[config.mk]
export PLATFORM = asap7
export DESIGN_NAME = writeback_stage
export DESIGN_NICKNAME = d
export VERILOG_FILES = /design/src/rtl/writeback_stage_pkg.sv /design/src/rtl/writeback_stage_load_extender.sv /design/src/rtl/writeback_stage.sv
export SDC_FILE = /design/constraint.sdc
export NUM_CORES = 1
export LEC_CHECK = 0
export BUFFER_PORTS_ARGS = -buffer_cell BUFx4_ASAP7_75t_R
export CORE_MARGIN = 1
export CORE_UTILIZATION = 53
export CORNER = BC
export CTS_CLUSTER_DIAMETER = 8
export CTS_CLUSTER_SIZE = 8
export DETAILED_ROUTE_END_ITERATION = 8
export GPL_TIMING_DRIVEN = 1
export PLACE_DENSITY = 0.85
export SETUP_SLACK_MARGIN = 2.0
export SLEW_MARGIN = 40
export SYNTH_ARGS = -nofsm -noshare
export SYNTH_HDL_FRONTEND = slang
export SYNTH_SLANG_ARGS = --single-unit
[constraint.sdc]
# times in ps, capacitances in fF
create_clock -name clk -period 430 [get_ports clk]
set_clock_uncertainty 15 [all_clocks]
set_input_delay 129 -clock clk [delete_from_list [all_inputs] [get_ports clk]]
set_output_delay 129 -clock clk [all_outputs]
set_load 5 [all_outputs]
[src/rtl/writeback_stage_pkg.sv]
// Shared encodings for the writeback stage: result-source select and load size.
package writeback_stage_pkg;

  localparam logic [1:0] SEL_ALU  = 2'b00;
  localparam logic [1:0] SEL_LOAD = 2'b01;
  localparam logic [1:0] SEL_PC4  = 2'b10;
  localparam logic [1:0] SEL_IMM  = 2'b11;

  localparam logic [1:0] SIZE_BYTE  = 2'b00;
  localparam logic [1:0] SIZE_HALF  = 2'b01;
  localparam logic [1:0] SIZE_WORD  = 2'b10;
  localparam logic [1:0] SIZE_WORD2 = 2'b11;

endpackage

[src/rtl/writeback_stage_load_extender.sv]
// Picks the addressed byte/half out of the loaded word and sign- or zero-extends it.
module load_extender
  import writeback_stage_pkg::*;
#(
  parameter int XLEN = 32
) (
  input  logic [XLEN-1:0] read_data_i,
  input  logic [1:0]      addr_lo_i,
  input  logic [1:0]      load_size_i,
  input  logic            load_unsigned_i,
  output logic [XLEN-1:0] data_o
);

  logic [7:0]  byteLane;
  logic [15:0] halfLane;

  always_comb begin
    byteLane = read_data_i[{addr_lo_i, 3'b000} +: 8];
    // Half lanes are aligned; the low address bit does not shift the pair.
    halfLane = read_data_i[{addr_lo_i[1], 4'b0000} +: 16];
    data_o   = read_data_i;
    case (load_size_i)
      SIZE_BYTE: data_o = {{(XLEN-8){~load_unsigned_i & byteLane[7]}}, byteLane};
      SIZE_HALF: data_o = {{(XLEN-16){~load_unsigned_i & halfLane[15]}}, halfLane};
      default:   data_o = read_data_i;
    endcase
  end

endmodule

[src/rtl/writeback_stage.sv]
// Writeback pipeline register: selects the result, registers it with one cycle
// latency, and counts retired entries.
module writeback_stage
  import writeback_stage_pkg::*;
#(
  parameter int XLEN       = 32,
  parameter int REG_ADDR_W = 5,
  parameter int CNT_W      = 64
) (
  input  logic                  clk,
  input  logic                  rst,
  input  logic                  m_valid,
  input  logic                  m_reg_write,
  input  logic [1:0]            m_result_sel,
  input  logic [1:0]            m_load_size,
  input  logic                  m_load_unsigned,
  input  logic [1:0]            m_addr_lo,
  input  logic [XLEN-1:0]       m_alu_result,
  input  logic [XLEN-1:0]       m_read_data,
  input  logic [XLEN-1:0]       m_pc_plus4,
  input  logic [XLEN-1:0]       m_imm,
  input  logic [REG_ADDR_W-1:0] m_rd,
  input  logic                  stall,
  input  logic                  flush,
  output logic                  w_valid,
  output logic                  w_reg_write,
  output logic [REG_ADDR_W-1:0] w_rd,
  output logic [XLEN-1:0]       w_result,
  output logic [CNT_W-1:0]      retire_count
);

  logic [XLEN-1:0]       loadData;
  logic [XLEN-1:0]       result_d;
  logic                  regWrite_d;

  logic                  valid_q;
  logic                  regWrite_q;
  logic [REG_ADDR_W-1:0] rd_q;
  logic [XLEN-1:0]       result_q;
  logic [CNT_W-1:0]      count_q;

  load_extender #(.XLEN(XLEN)) u_load_extender (
    .read_data_i     (m_read_data),
    .addr_lo_i       (m_addr_lo),
    .load_size_i     (m_load_size),
    .load_unsigned_i (m_load_unsigned),
    .data_o          (loadData)
  );

  always_comb begin
    result_d = m_alu_result;
    case (m_result_sel)
      SEL_LOAD: result_d = loadData;
      SEL_PC4:  result_d = m_pc_plus4;
      SEL_IMM:  result_d = m_imm;
      default:  result_d = m_alu_result;
    endcase
    // x0 is hardwired to zero, so writes to it never reach the register file.
    regWrite_d = m_valid & m_reg_write & (m_rd != '0);
  end

  always_ff @(posedge clk) begin
    if (rst) begin
      valid_q    <= 1'b0;
      regWrite_q <= 1'b0;
      rd_q       <= '0;
      result_q   <= '0;
      count_q    <= '0;
    end else if (flush) begin
      valid_q    <= 1'b0;
      regWrite_q <= 1'b0;
    end else if (!stall) begin
      valid_q    <= m_valid;
      regWrite_q <= regWrite_d;
      rd_q       <= m_rd;
      result_q   <= result_d;
      if (m_valid) begin
        count_q <= count_q + {{(CNT_W-1){1'b0}}, 1'b1};
      end
    end
  end

  assign w_valid      = valid_q;
  assign w_reg_write  = regWrite_q;
  assign w_rd         = rd_q;
  assign w_result     = result_q;
  assign retire_count = count_q;

endmodule

==> results of run 1 <==
[cells by family after synthesis]
| family | after synthesis |
|---|---|
| AOI/OAI and AO/OA | 197 |
| xor gates and xnor gates | 38 |
| buffers and inverters | 173 |
| DFF | 103 |
| and+or+nand+nor | 296 |
[sequential cells by signal (all words and copies together), names as in the netlist]
signal        cells
w_result         32
retire_count     64
w_rd              5
w_valid           1
w_reg_write       1
[power groups by stage]
stage	Combinational, mW	Sequential [mW]	Clock, mW
after floorplan	0.107	0.389	0
after global placement	0.179	0.389	0
after detailed placement	0.180	0.389	0
after CTS	0.180	0.374	0.234
after global routing	0.187	0.375	0.243
final	0.180	0.375	0.233
[through the flow]
stage	total power, mW	setup WS (ps)	hold slack [ps]
floorplan	0.496	77.4	24.0
global placement	0.568	35.9	25.5
detailed placement	0.569	33.8	25.4
CTS	0.788	92.3	26.2
global route	0.805	85.5	27.5
finish	0.788	89.5	25.7
[cell usage after synthesis, drive strengths merged]
library cell  number
INV              115
DFFHQN           103
AND2              84
AO21              62
BUF               58
OR3               53
OR4               48
NAND2             43
AO221             41
OA211             41
XNOR2             38
OR5               24
AND3              23
AOI21             21
OAI21             21
OR2               16
OA21               5
AO222              4
NOR2               3
AND4               1
AOI211             1
AOI22              1
NOR3               1
[worst reg2reg max path, delay by kind of cell, from the launching register on]
family / cells / stage delay, ps
DFF: 1 / 52
and+or+nand+nor: 5 / 211
xor gates and xnor gates: 1 / 12
[final cells by class]
type                    instances  area, sq um
clock buffers                  12         1.59
fillers                       946         54.6
flip-flops and latches        103         30.0
multi-input cells             531         56.5
inverters                     115         5.04
repair buffers                255         26.0
clock inverters                 4        0.612
well taps                      98         2.86
[how the worst max path moves through the flow]
stage,start,to,slack [ps],depth (start not counted)
CTS,flush,retire_count[43]$_SDFFE_PP0P_,92,7
global route,flush,retire_count[43]$_SDFFE_PP0P_,85,7
floorplan,flush,retire_count[43]$_SDFFE_PP0P_,77,9
finish,flush,retire_count[43]$_SDFFE_PP0P_,90,7
detailed placement,flush,retire_count[43]$_SDFFE_PP0P_,34,7
global placement,flush,retire_count[43]$_SDFFE_PP0P_,36,7
[per-layer routing]
| layer | share of wire | vias up |
|---|---|---|
| M2 | 0.32 | 4310 |
| M3 | 0.48 | 633 |
| M4 | 0.16 | 124 |
| M1 | - | 3223 |
| M5 | 0.038 | 2 |
| M6 | 0 | 0 |
| M7 | 0 | - |
==> flow_summary.yaml, run 1 <==
floorplan:
  start_util: 0.542
  die_height_um: 15.5
  ios: 249
  die_width_um: 15.5
  die_area_sq_um: 239
  num_rows: 49
  core_sq_um: 177
place:
  place.gp.congestion: 0.591
  dp_cells: 1102
  postPlaceCellArea_sq_um: 120
  dp_hpwl_mm: 1.95
  port-buffer-count: 248
cts:
  root_buffer: "BUFx4"
  clk_path_buf_depth: 2
  h-tree-depth: 3
  cts_tree: "built"
  clk_pin_slew_ps: 23
  cts_resized: 0
  cts_hold_repair.buffers: 0
  cts.sinks: 103
  clk_latency_ps: 52
  cts_setup_buffers: 0
  cts_buffers: 9
finish:
  finalInstanceArea_sq_um: 123
  layout_common_cells: "BUFx4, INVx1, DFFHQNx1"
  diodes: 0
  fin_util: 0.692
  drive_gt1_frac: 0.436
  area_delta_synth_final_pct: 27.6
  nets: 1161
  final_common_cell: "BUFx4"
  layout.cells.non_filler: 1118
yosys:
  synth_area_leaders: "DFFHQNx1, AND2x2, AO221x1"
  synth-simple-area-share: 0.287
  synthCells: 807
  seq_area_frac_synth: 0.313
  synth_compound_area_frac: 0.235
  yosysUniqueCellTypes: 30
  synthAdderAreaFrac: 0
  ys_ff_latch: 103
  syn_nets: 953
  synth_area_per_cell_sq_um: 0.119
  syn_area_sq_um: 96.1
  yosys.area_share.xor_xnor: 0.0660
  yosysTopAreaCell: "DFFHQNx1"
  netlist.area_leader.share: 0.313
  synth_comb_area_leader: "simple AND/OR/NAND/NOR gates"
  synth-warning-count: 1
critical_path:
  path_class: "primary input to register"
  cp_max_fo: 16
  ff2ff_path_depth: 6
  reg2reg_from: "retire_count[6]$_SDFFE_PP0P_"
  cp_common_cell: "OR5x1"
  critPathBufInv: 1
  critical_path.startpoint_type: "primary input"
  crit_slowest_cell: "OR4x1"
  slowest_delay_ps: 67
  regToRegSetupSlack_ps: 132
  path_delay_family: "simple AND/OR/NAND/NOR gates"
  worstPathCellList: "BUFx4 > OR2x2 > OR5x1 > OR4x1 > OR5x1 > XNOR2x1 > AND2x4"
  required_ps: 457
  reg2reg_to: "retire_count[43]$_SDFFE_PP0P_"
  cp.arrival_ps: 368
  cp-end-kind: "register"
routing:
  ant_nets: 0
  m4_wirelength_um: 381
  vias: 8292
  viasPerCell: 7.42
  wl_m3_mm: 1.17
  drt-pass1-iter-count: 6
  post-route-drc-count: 0
  wire_per_inst_um: 2.18
  drt_iter0_drc: 267
  drt-m2-wl_um: 787
  routed_wl_mm: 2.43
timing:
  max_freq_ghz: 2.94
  maxSlewViolCount: 0
  finalHoldViolCount: 0
  setup_viol: 0
  tightest_slew_ps: 157
  fin_setup_tns_ps: 0
  max_slew_margin: 0.510
  period_share: 0.792
  fin_crit_ps: 340
  rsz0062_at_grt: "no"
global_route:
  gr-total-overflow: 0
  m4_usage: 0.0796
  grt_max_degree: 44
  grt_util_m3: 0.240
  grt_use_m2: 0.244
  grt_usage: 0.121
  grt_first_pass_wirelength_mm: 3.77
  grt.busiest_layer: "M2"
  grt_pass1_vias: 7611
flow_run:
  cap_violations: 0
power:
  powerDensity_nw_per_um2: 6420
  ir_worst_vdd_mv: 1.92
  leakagePower_nw: 79.9
  pwr-share-clk: 0.296
  switching_power_mw: 0.217
  p_comb_frac: 0.229
  seqPwrFrac: 0.475
  swShare: 0.275
  internal_power_mw: 0.571
worst_hold_path:
  hold_depth: 1
  hp-start: "w_result[7]$_SDFFE_PP0P_"
  hold_path_end: "w_result[7]$_SDFFE_PP0P_"
  hold_class: "register to register"
status:
  status: "complete, no violations"
Note: power is estimated with default switching activity, not from simulation.
==> inputs of run 2 (changes only) <==
--- a/config.mk
+++ b/config.mk
@@ -5,15 +5,16 @@
 export SDC_FILE = /design/constraint.sdc
 export NUM_CORES = 1
 export LEC_CHECK = 0
+export ABC_AREA = 1
 export BUFFER_PORTS_ARGS = -buffer_cell BUFx4_ASAP7_75t_R
 export CORE_MARGIN = 1
-export CORE_UTILIZATION = 53
+export CORE_UTILIZATION = 49
 export CORNER = BC
 export CTS_CLUSTER_DIAMETER = 8
 export CTS_CLUSTER_SIZE = 8
 export DETAILED_ROUTE_END_ITERATION = 8
 export GPL_TIMING_DRIVEN = 1
-export PLACE_DENSITY = 0.85
+export PLACE_DENSITY = 0.81
 export SETUP_SLACK_MARGIN = 2.0
 export SLEW_MARGIN = 40
 export SYNTH_ARGS = -nofsm -noshare
==> constraint.sdc (replaced) <==
# times in ps, capacitances in fF
create_clock -name clk -period 285 [get_ports clk]
set_clock_uncertainty 15 [all_clocks]
set_input_delay 85.5 -clock clk [delete_from_list [all_inputs] [get_ports clk]]
set_output_delay 85.5 -clock clk [all_outputs]
set_load 5 [all_outputs]
==> run 2 against run 1 <==
  * Global-route usage barely moved
  * Die area rose by 26%
  * Design area rose by 18%
  * Cell count rose by 23%
  * First-iteration DRC count fell by 41%
  * Sequential share of layout area fell by 3.7 points
  * Hold slack improved by 4.3 ps
  * Critical endpoint is now retire_count[50]
  * Largest power group unchanged
==> flow_summary.yaml, run 2 <==
status:
  status: "complete, no violations"
timing:
  fin_crit_ps: 252
  finalHoldViolCount: 0
  max_slew_margin: 0.650
  max_freq_ghz: 3.97
  rsz0062_at_grt: "no"
  whs_ps: 30.0
  period_share: 0.883
  maxSlewViolCount: 0
  fin_setup_tns_ps: 0
  fin_ws_ps: 33.2
  tightest_slew_ps: 112
  setup_viol: 0
cts:
  clk_latency_ps: 52
  clk_path_buf_depth: 2
  cts_hold_repair.buffers: 0
  clk_pin_slew_ps: 23
  cts_buffers: 9
  cts.sinks: 103
  cts_tree: "built"
  cts_resized: 0
  cts_setup_buffers: 0
  h-tree-depth: 3
  root_buffer: "BUFx4"
routing:
  routed_wl_mm: 3.02
  drt-pass1-iter-count: 4
  viasPerCell: 7.03
  ant_nets: 0
  vias: 9658
  post-route-drc-count: 0
  wire_per_inst_um: 2.20
  drt_iter0_drc: 158
power:
  switching_power_mw: 0.348
  seqPwrFrac: 0.468
  powerDensity_nw_per_um2: 8350
  internal_power_mw: 0.858
  pwr-share-clk: 0.291
  swShare: 0.289
  p_comb_frac: 0.241
  leakagePower_nw: 86.0
  ir_worst_vdd_mv: 2.96
global_route:
  grt_usage: 0.121
  grt_use_m2: 0.245
  grt_pass1_vias: 9216
  grt_util_m3: 0.245
  grt_first_pass_wirelength_mm: 4.65
  m4_usage: 0.0681
  grt_max_degree: 51
  grt.busiest_layer: "M2"
  gr-total-overflow: 0
finish:
  area_delta_synth_final_pct: 24.9
  largest_register_ffs: 64
  nets: 1402
  diodes: 0
  drive_gt1_frac: 0.354
  layout_common_cells: "BUFx4, NOR2x1, NAND2x1"
  fin_util: 0.623
  final_common_cell: "BUFx4"
floorplan:
  die_height_um: 17.4
  num_rows: 56
  die_width_um: 17.4
  die_area_sq_um: 302
  ios: 249
  start_util: 0.499
  core_sq_um: 232
yosys:
  syn_nets: 1175
  synth-warning-count: 1
  synth_area_per_cell_sq_um: 0.112
  ys.flop_type: "DFFHQNx1"
  syn_area_sq_um: 116
  synthTopCellsByCount: "NOR2x1, NAND2x1, INVx1"
  yosysTopAreaCell: "DFFHQNx1"
  synth_area_leaders: "DFFHQNx1, NOR2x1, NAND2x1"
  synthCells: 1029
  ys_async_sr_fraction: 0
  yosysMostFrequentCell: "NOR2x1"
  ys_ff_latch: 103
  netlist.area_leader.share: 0.260
  seq_area_frac_synth: 0.260
  yosysUniqueCellTypes: 34
critical_path:
  path_class: "register to output port"
  critical_path.startpoint_type: "register"
  cp_max_fo: 4
  required_ps: 185
  cp-end-kind: "output port"
  cp.arrival_ps: 151
worst_hold_path:
  hold_class: "register to register"
place:
  place_ws_ps: 3.52
  port-buffer-count: 248
  place.gp.congestion: 0.633
  dp_hpwl_mm: 2.54
flow_run:
  cap_violations: 0
-- run 2: metrics by stage --
| step | total power, mW | instances | cell area (sq um) |
|---|---|---|---|
| floorplan | 0.756 | 1029 | 116 |
| global placement | 0.874 | 1357 | 142 |
| detailed placement | 0.876 | 1357 | 142 |
| CTS | 1.21 | 1373 | 144 |
| global route | 1.23 | 1373 | 144 |
| finish | 1.21 | 1373 | 144 |
-- run 2: kinds of logic (layout without fill, tap and decap cells) --
group / count (synthesis) / count (layout) / synth area share
simple gates: 408 / 408 / 0.327
compound gates: 311 / 311 / 0.307
buf+inv: 195 / 427 / 0.0896
flops: 103 / 103 / 0.260
xor+xnor: 12 / 12 / 0.0166
-- run 2: critical path, cell delays in order (launching register included) --
cell      delay [ps]
DFFHQNx1          53
INVx1             21
BUFx4             26
-- run 2: power groups by stage --
stage | clock, mW | combinational, mW | sequential (mW)
final | 0.351 | 0.291 | 0.564
after global routing | 0.368 | 0.300 | 0.565
after CTS | 0.353 | 0.290 | 0.564
after floorplan | 0 | 0.170 | 0.586
after global placement | 0 | 0.288 | 0.586
after detailed placement | 0 | 0.290 | 0.586
-- run 2: final cells by class --
| cell class | count | area, sq um |
|---|---|---|
| timing repair buffer | 267 | 27.4 |
| clock inverter | 4 | 0.612 |
| tap | 112 | 3.27 |
| sequential | 103 | 30.0 |
| fill | 1297 | 87.4 |
| inverter | 144 | 6.33 |
| multi-input combinational | 731 | 75.3 |
| clock buffer | 12 | 1.55 |
-- run 2: final timing paths --
kind	from	endpoint	slack, ps	cells after the start
min	retire_count[35]$_SDFFE_PP0P_	retire_count[35]$_SDFFE_PP0P_	30	1
min reg2reg	retire_count[35]$_SDFFE_PP0P_	retire_count[35]$_SDFFE_PP0P_	30	1
max reg2reg	retire_count[0]$_SDFFE_PP0P_	retire_count[60]$_SDFFE_PP0P_	36	9
max	retire_count[50]$_SDFFE_PP0P_	retire_count[50]	33	2
-- run 2: routing by layer --
metal | vias up | wire length (um)
M2 | 5101 | 1030
M5 | 0 | 111
M3 | 603 | 1450
M4 | 140 | 431
M1 | 3814 | -
M7 | - | 0
M6 | 0 | 0
==> inputs of run 3 (changes only) <==
--- a/config.mk
+++ b/config.mk
@@ -7,14 +7,17 @@
 export LEC_CHECK = 0
 export ABC_AREA = 1
 export BUFFER_PORTS_ARGS = -buffer_cell BUFx4_ASAP7_75t_R
+export CELL_PAD_IN_SITES_DETAIL_PLACEMENT = 1
+export CELL_PAD_IN_SITES_GLOBAL_PLACEMENT = 2
 export CORE_MARGIN = 1
-export CORE_UTILIZATION = 49
+export CORE_UTILIZATION = 30
 export CORNER = BC
+export CTS_BUF_LIST = BUFx8_ASAP7_75t_R
 export CTS_CLUSTER_DIAMETER = 8
 export CTS_CLUSTER_SIZE = 8
 export DETAILED_ROUTE_END_ITERATION = 8
 export GPL_TIMING_DRIVEN = 1
-export PLACE_DENSITY = 0.81
+export PLACE_DENSITY = 0.82
 export SETUP_SLACK_MARGIN = 2.0
 export SLEW_MARGIN = 40
 export SYNTH_ARGS = -nofsm -noshare
==> run 3 against run 2 <==
  * Design area grew 0.88%
  * Maximum frequency grew 0.28%
  * Register-to-register slack lost 2 ps
  * Sequential power is essentially flat
  * Via count shrank 1.7%
  * Non-clock buffer count grew 4
  * Clock power grew 7.1%
  * Die area grew 55%
  * Critical path depth grew 6
  * Largest power group unchanged
==> flow_summary.yaml, run 3 (synthesis gave the netlist of run 2 again) <==
status:
  status: "complete, no violations"
timing:
  maxSlewViolCount: 0
  fin_setup_tns_ps: 0
  max_slew_margin: 0.697
  period_share: 0.881
  rsz0062_at_grt: "no"
  fin_ws_ps: 33.9
  tightest_slew_ps: 96.9
  finalHoldViolCount: 0
  setup_viol: 0
  max_freq_ghz: 3.98
  fin_crit_ps: 251
floorplan:
  die_width_um: 21.6
  core_sq_um: 381
  start_util: 0.304
  die_area_sq_um: 468
  ios: 249
  num_rows: 72
  die_height_um: 21.6
global_route:
  grt_first_pass_wirelength_mm: 5.30
  gr-total-overflow: 0
  grt_usage: 0.0930
  grt_pass1_vias: 9519
  grt_max_degree: 37
finish:
  diodes: 0
  layout.cells.non_filler: 1409
  final_common_cell: "BUFx4"
  largest_register_ffs: 64
  area_delta_synth_final_pct: 26.0
  fillers: 2478
  nets: 1406
  fin_util: 0.382
  drive_gt1_frac: 0.357
  layout_common_cells: "BUFx4, NOR2x1, NAND2x1"
critical_path:
  reg2reg_from: "retire_count[12]$_SDFFE_PP0P_"
  ff2ff_path_depth: 8
  path_class: "register to register"
  critical_path.startpoint_type: "register"
  regToRegSetupSlack_ps: 34
  required_ps: 306
  cp.arrival_ps: 272
  cp_max_fo: 6
  reg2reg_to: "retire_count[31]$_SDFFE_PP0P_"
  cp-end-kind: "register"
routing:
  ant_nets: 0
  drt_iter0_drc: 157
  wl_m3_mm: 1.69
  viasPerCell: 6.73
  drt-m2-wl_mm: 1.37
  post-route-drc-count: 0
  drt-pass1-iter-count: 3
  routed_wl_mm: 3.55
  vias: 9489
  m4_wirelength_um: 387
  wire_per_inst_um: 2.52
flow_run:
  cap_violations: 0
cts:
  clk_pin_slew_ps: 18
  cts_tree: "built"
  cts_setup_buffers: 0
  cts_hold_repair.buffers: 0
  cts_buffers: 9
  clk_latency_ps: 46
  clk_path_buf_depth: 2
  h-tree-depth: 3
  root_buffer: "BUFx8"
  cts.sinks: 103
  cts_resized: 0
place:
  dp_hpwl_mm: 3.00
  port-buffer-count: 248
  dp_cells: 1393
  place.gp.congestion: 0.582
  place_ws_ps: 1.77
power:
  power.total_mw: 1.24
  ir_worst_vdd_mv: 3.08
  powerDensity_nw_per_um2: 8490
  leakagePower_nw: 86.4
worst_hold_path:
  hold_path_end: "retire_count[35]$_SDFFE_PP0P_"
  hp-start: "retire_count[35]$_SDFFE_PP0P_"
  hold_depth: 1
  hold_class: "register to register"
-- run 3: metrics by stage --
| stage | hold slack (ps) | cell area [sq um] |
|---|---|---|
| after detailed placement | 28.2 | 144 |
| after global placement | 27.7 | 144 |
| final | 28.4 | 146 |
| after floorplan | 26.5 | 116 |
| after CTS | 28.7 | 146 |
| after global routing | 29.9 | 146 |
-- run 3: worst max-delay path, cell delays in order, from the launching register on --
cell and delay [ps]:
DFFHQNx1 60, NOR2x1 27, NAND2x1 25, NOR2x1 22, NAND2x1 19, NOR2x1 21, XOR2x2 26, NOR2x1 7
OA21x2 16
-- run 3: layout make-up --
cell class / count / area, sq um / share of cell area
clock inverters: 6 / 0.437 / 0.00300
inverters: 144 / 6.34 / 0.0435
multi-input cells: 731 / 75.3 / 0.517
well taps: 144 / 4.20 / 0.0288
repair buffers: 271 / 27.7 / 0.190
clock buffers: 10 / 1.75 / 0.0120
flip-flops and latches: 103 / 30.0 / 0.206
-- run 3: worst max-delay path by stage --
stage / start / endpoint / cells after the start
after floorplan: m_addr_lo[1] / w_result[25]$_SDFFE_PP0P_ / 10
after global placement: stall / retire_count[23]$_SDFFE_PP0P_ / 10
after detailed placement: stall / retire_count[23]$_SDFFE_PP0P_ / 10
after CTS: retire_count[41]$_SDFFE_PP0P_ / retire_count[41] / 2
after global routing: retire_count[0]$_SDFFE_PP0P_ / retire_count[60]$_SDFFE_PP0P_ / 9
final: retire_count[12]$_SDFFE_PP0P_ / retire_count[31]$_SDFFE_PP0P_ / 8
-- run 3: layer usage --
layer / vias up / share of wire / global-route usage
M7: - / 0 / 0
M6: 0 / 0 / 0
M5: 2 / 0.029 / 0.0198
M4: 110 / 0.11 / 0.0492
M3: 451 / 0.48 / 0.190
M2: 5104 / 0.39 / 0.194
M1: 3822 / - / -
-- run 3: report_power, final --
part | total [mW] | leakage (nW) | switching [mW] | internal (mW)
Sequential | 0.567 | 16.9 | 0.00646 | 0.561
Clock | 0.376 | 1.82 | 0.207 | 0.169
Combinational | 0.293 | 67.7 | 0.140 | 0.153
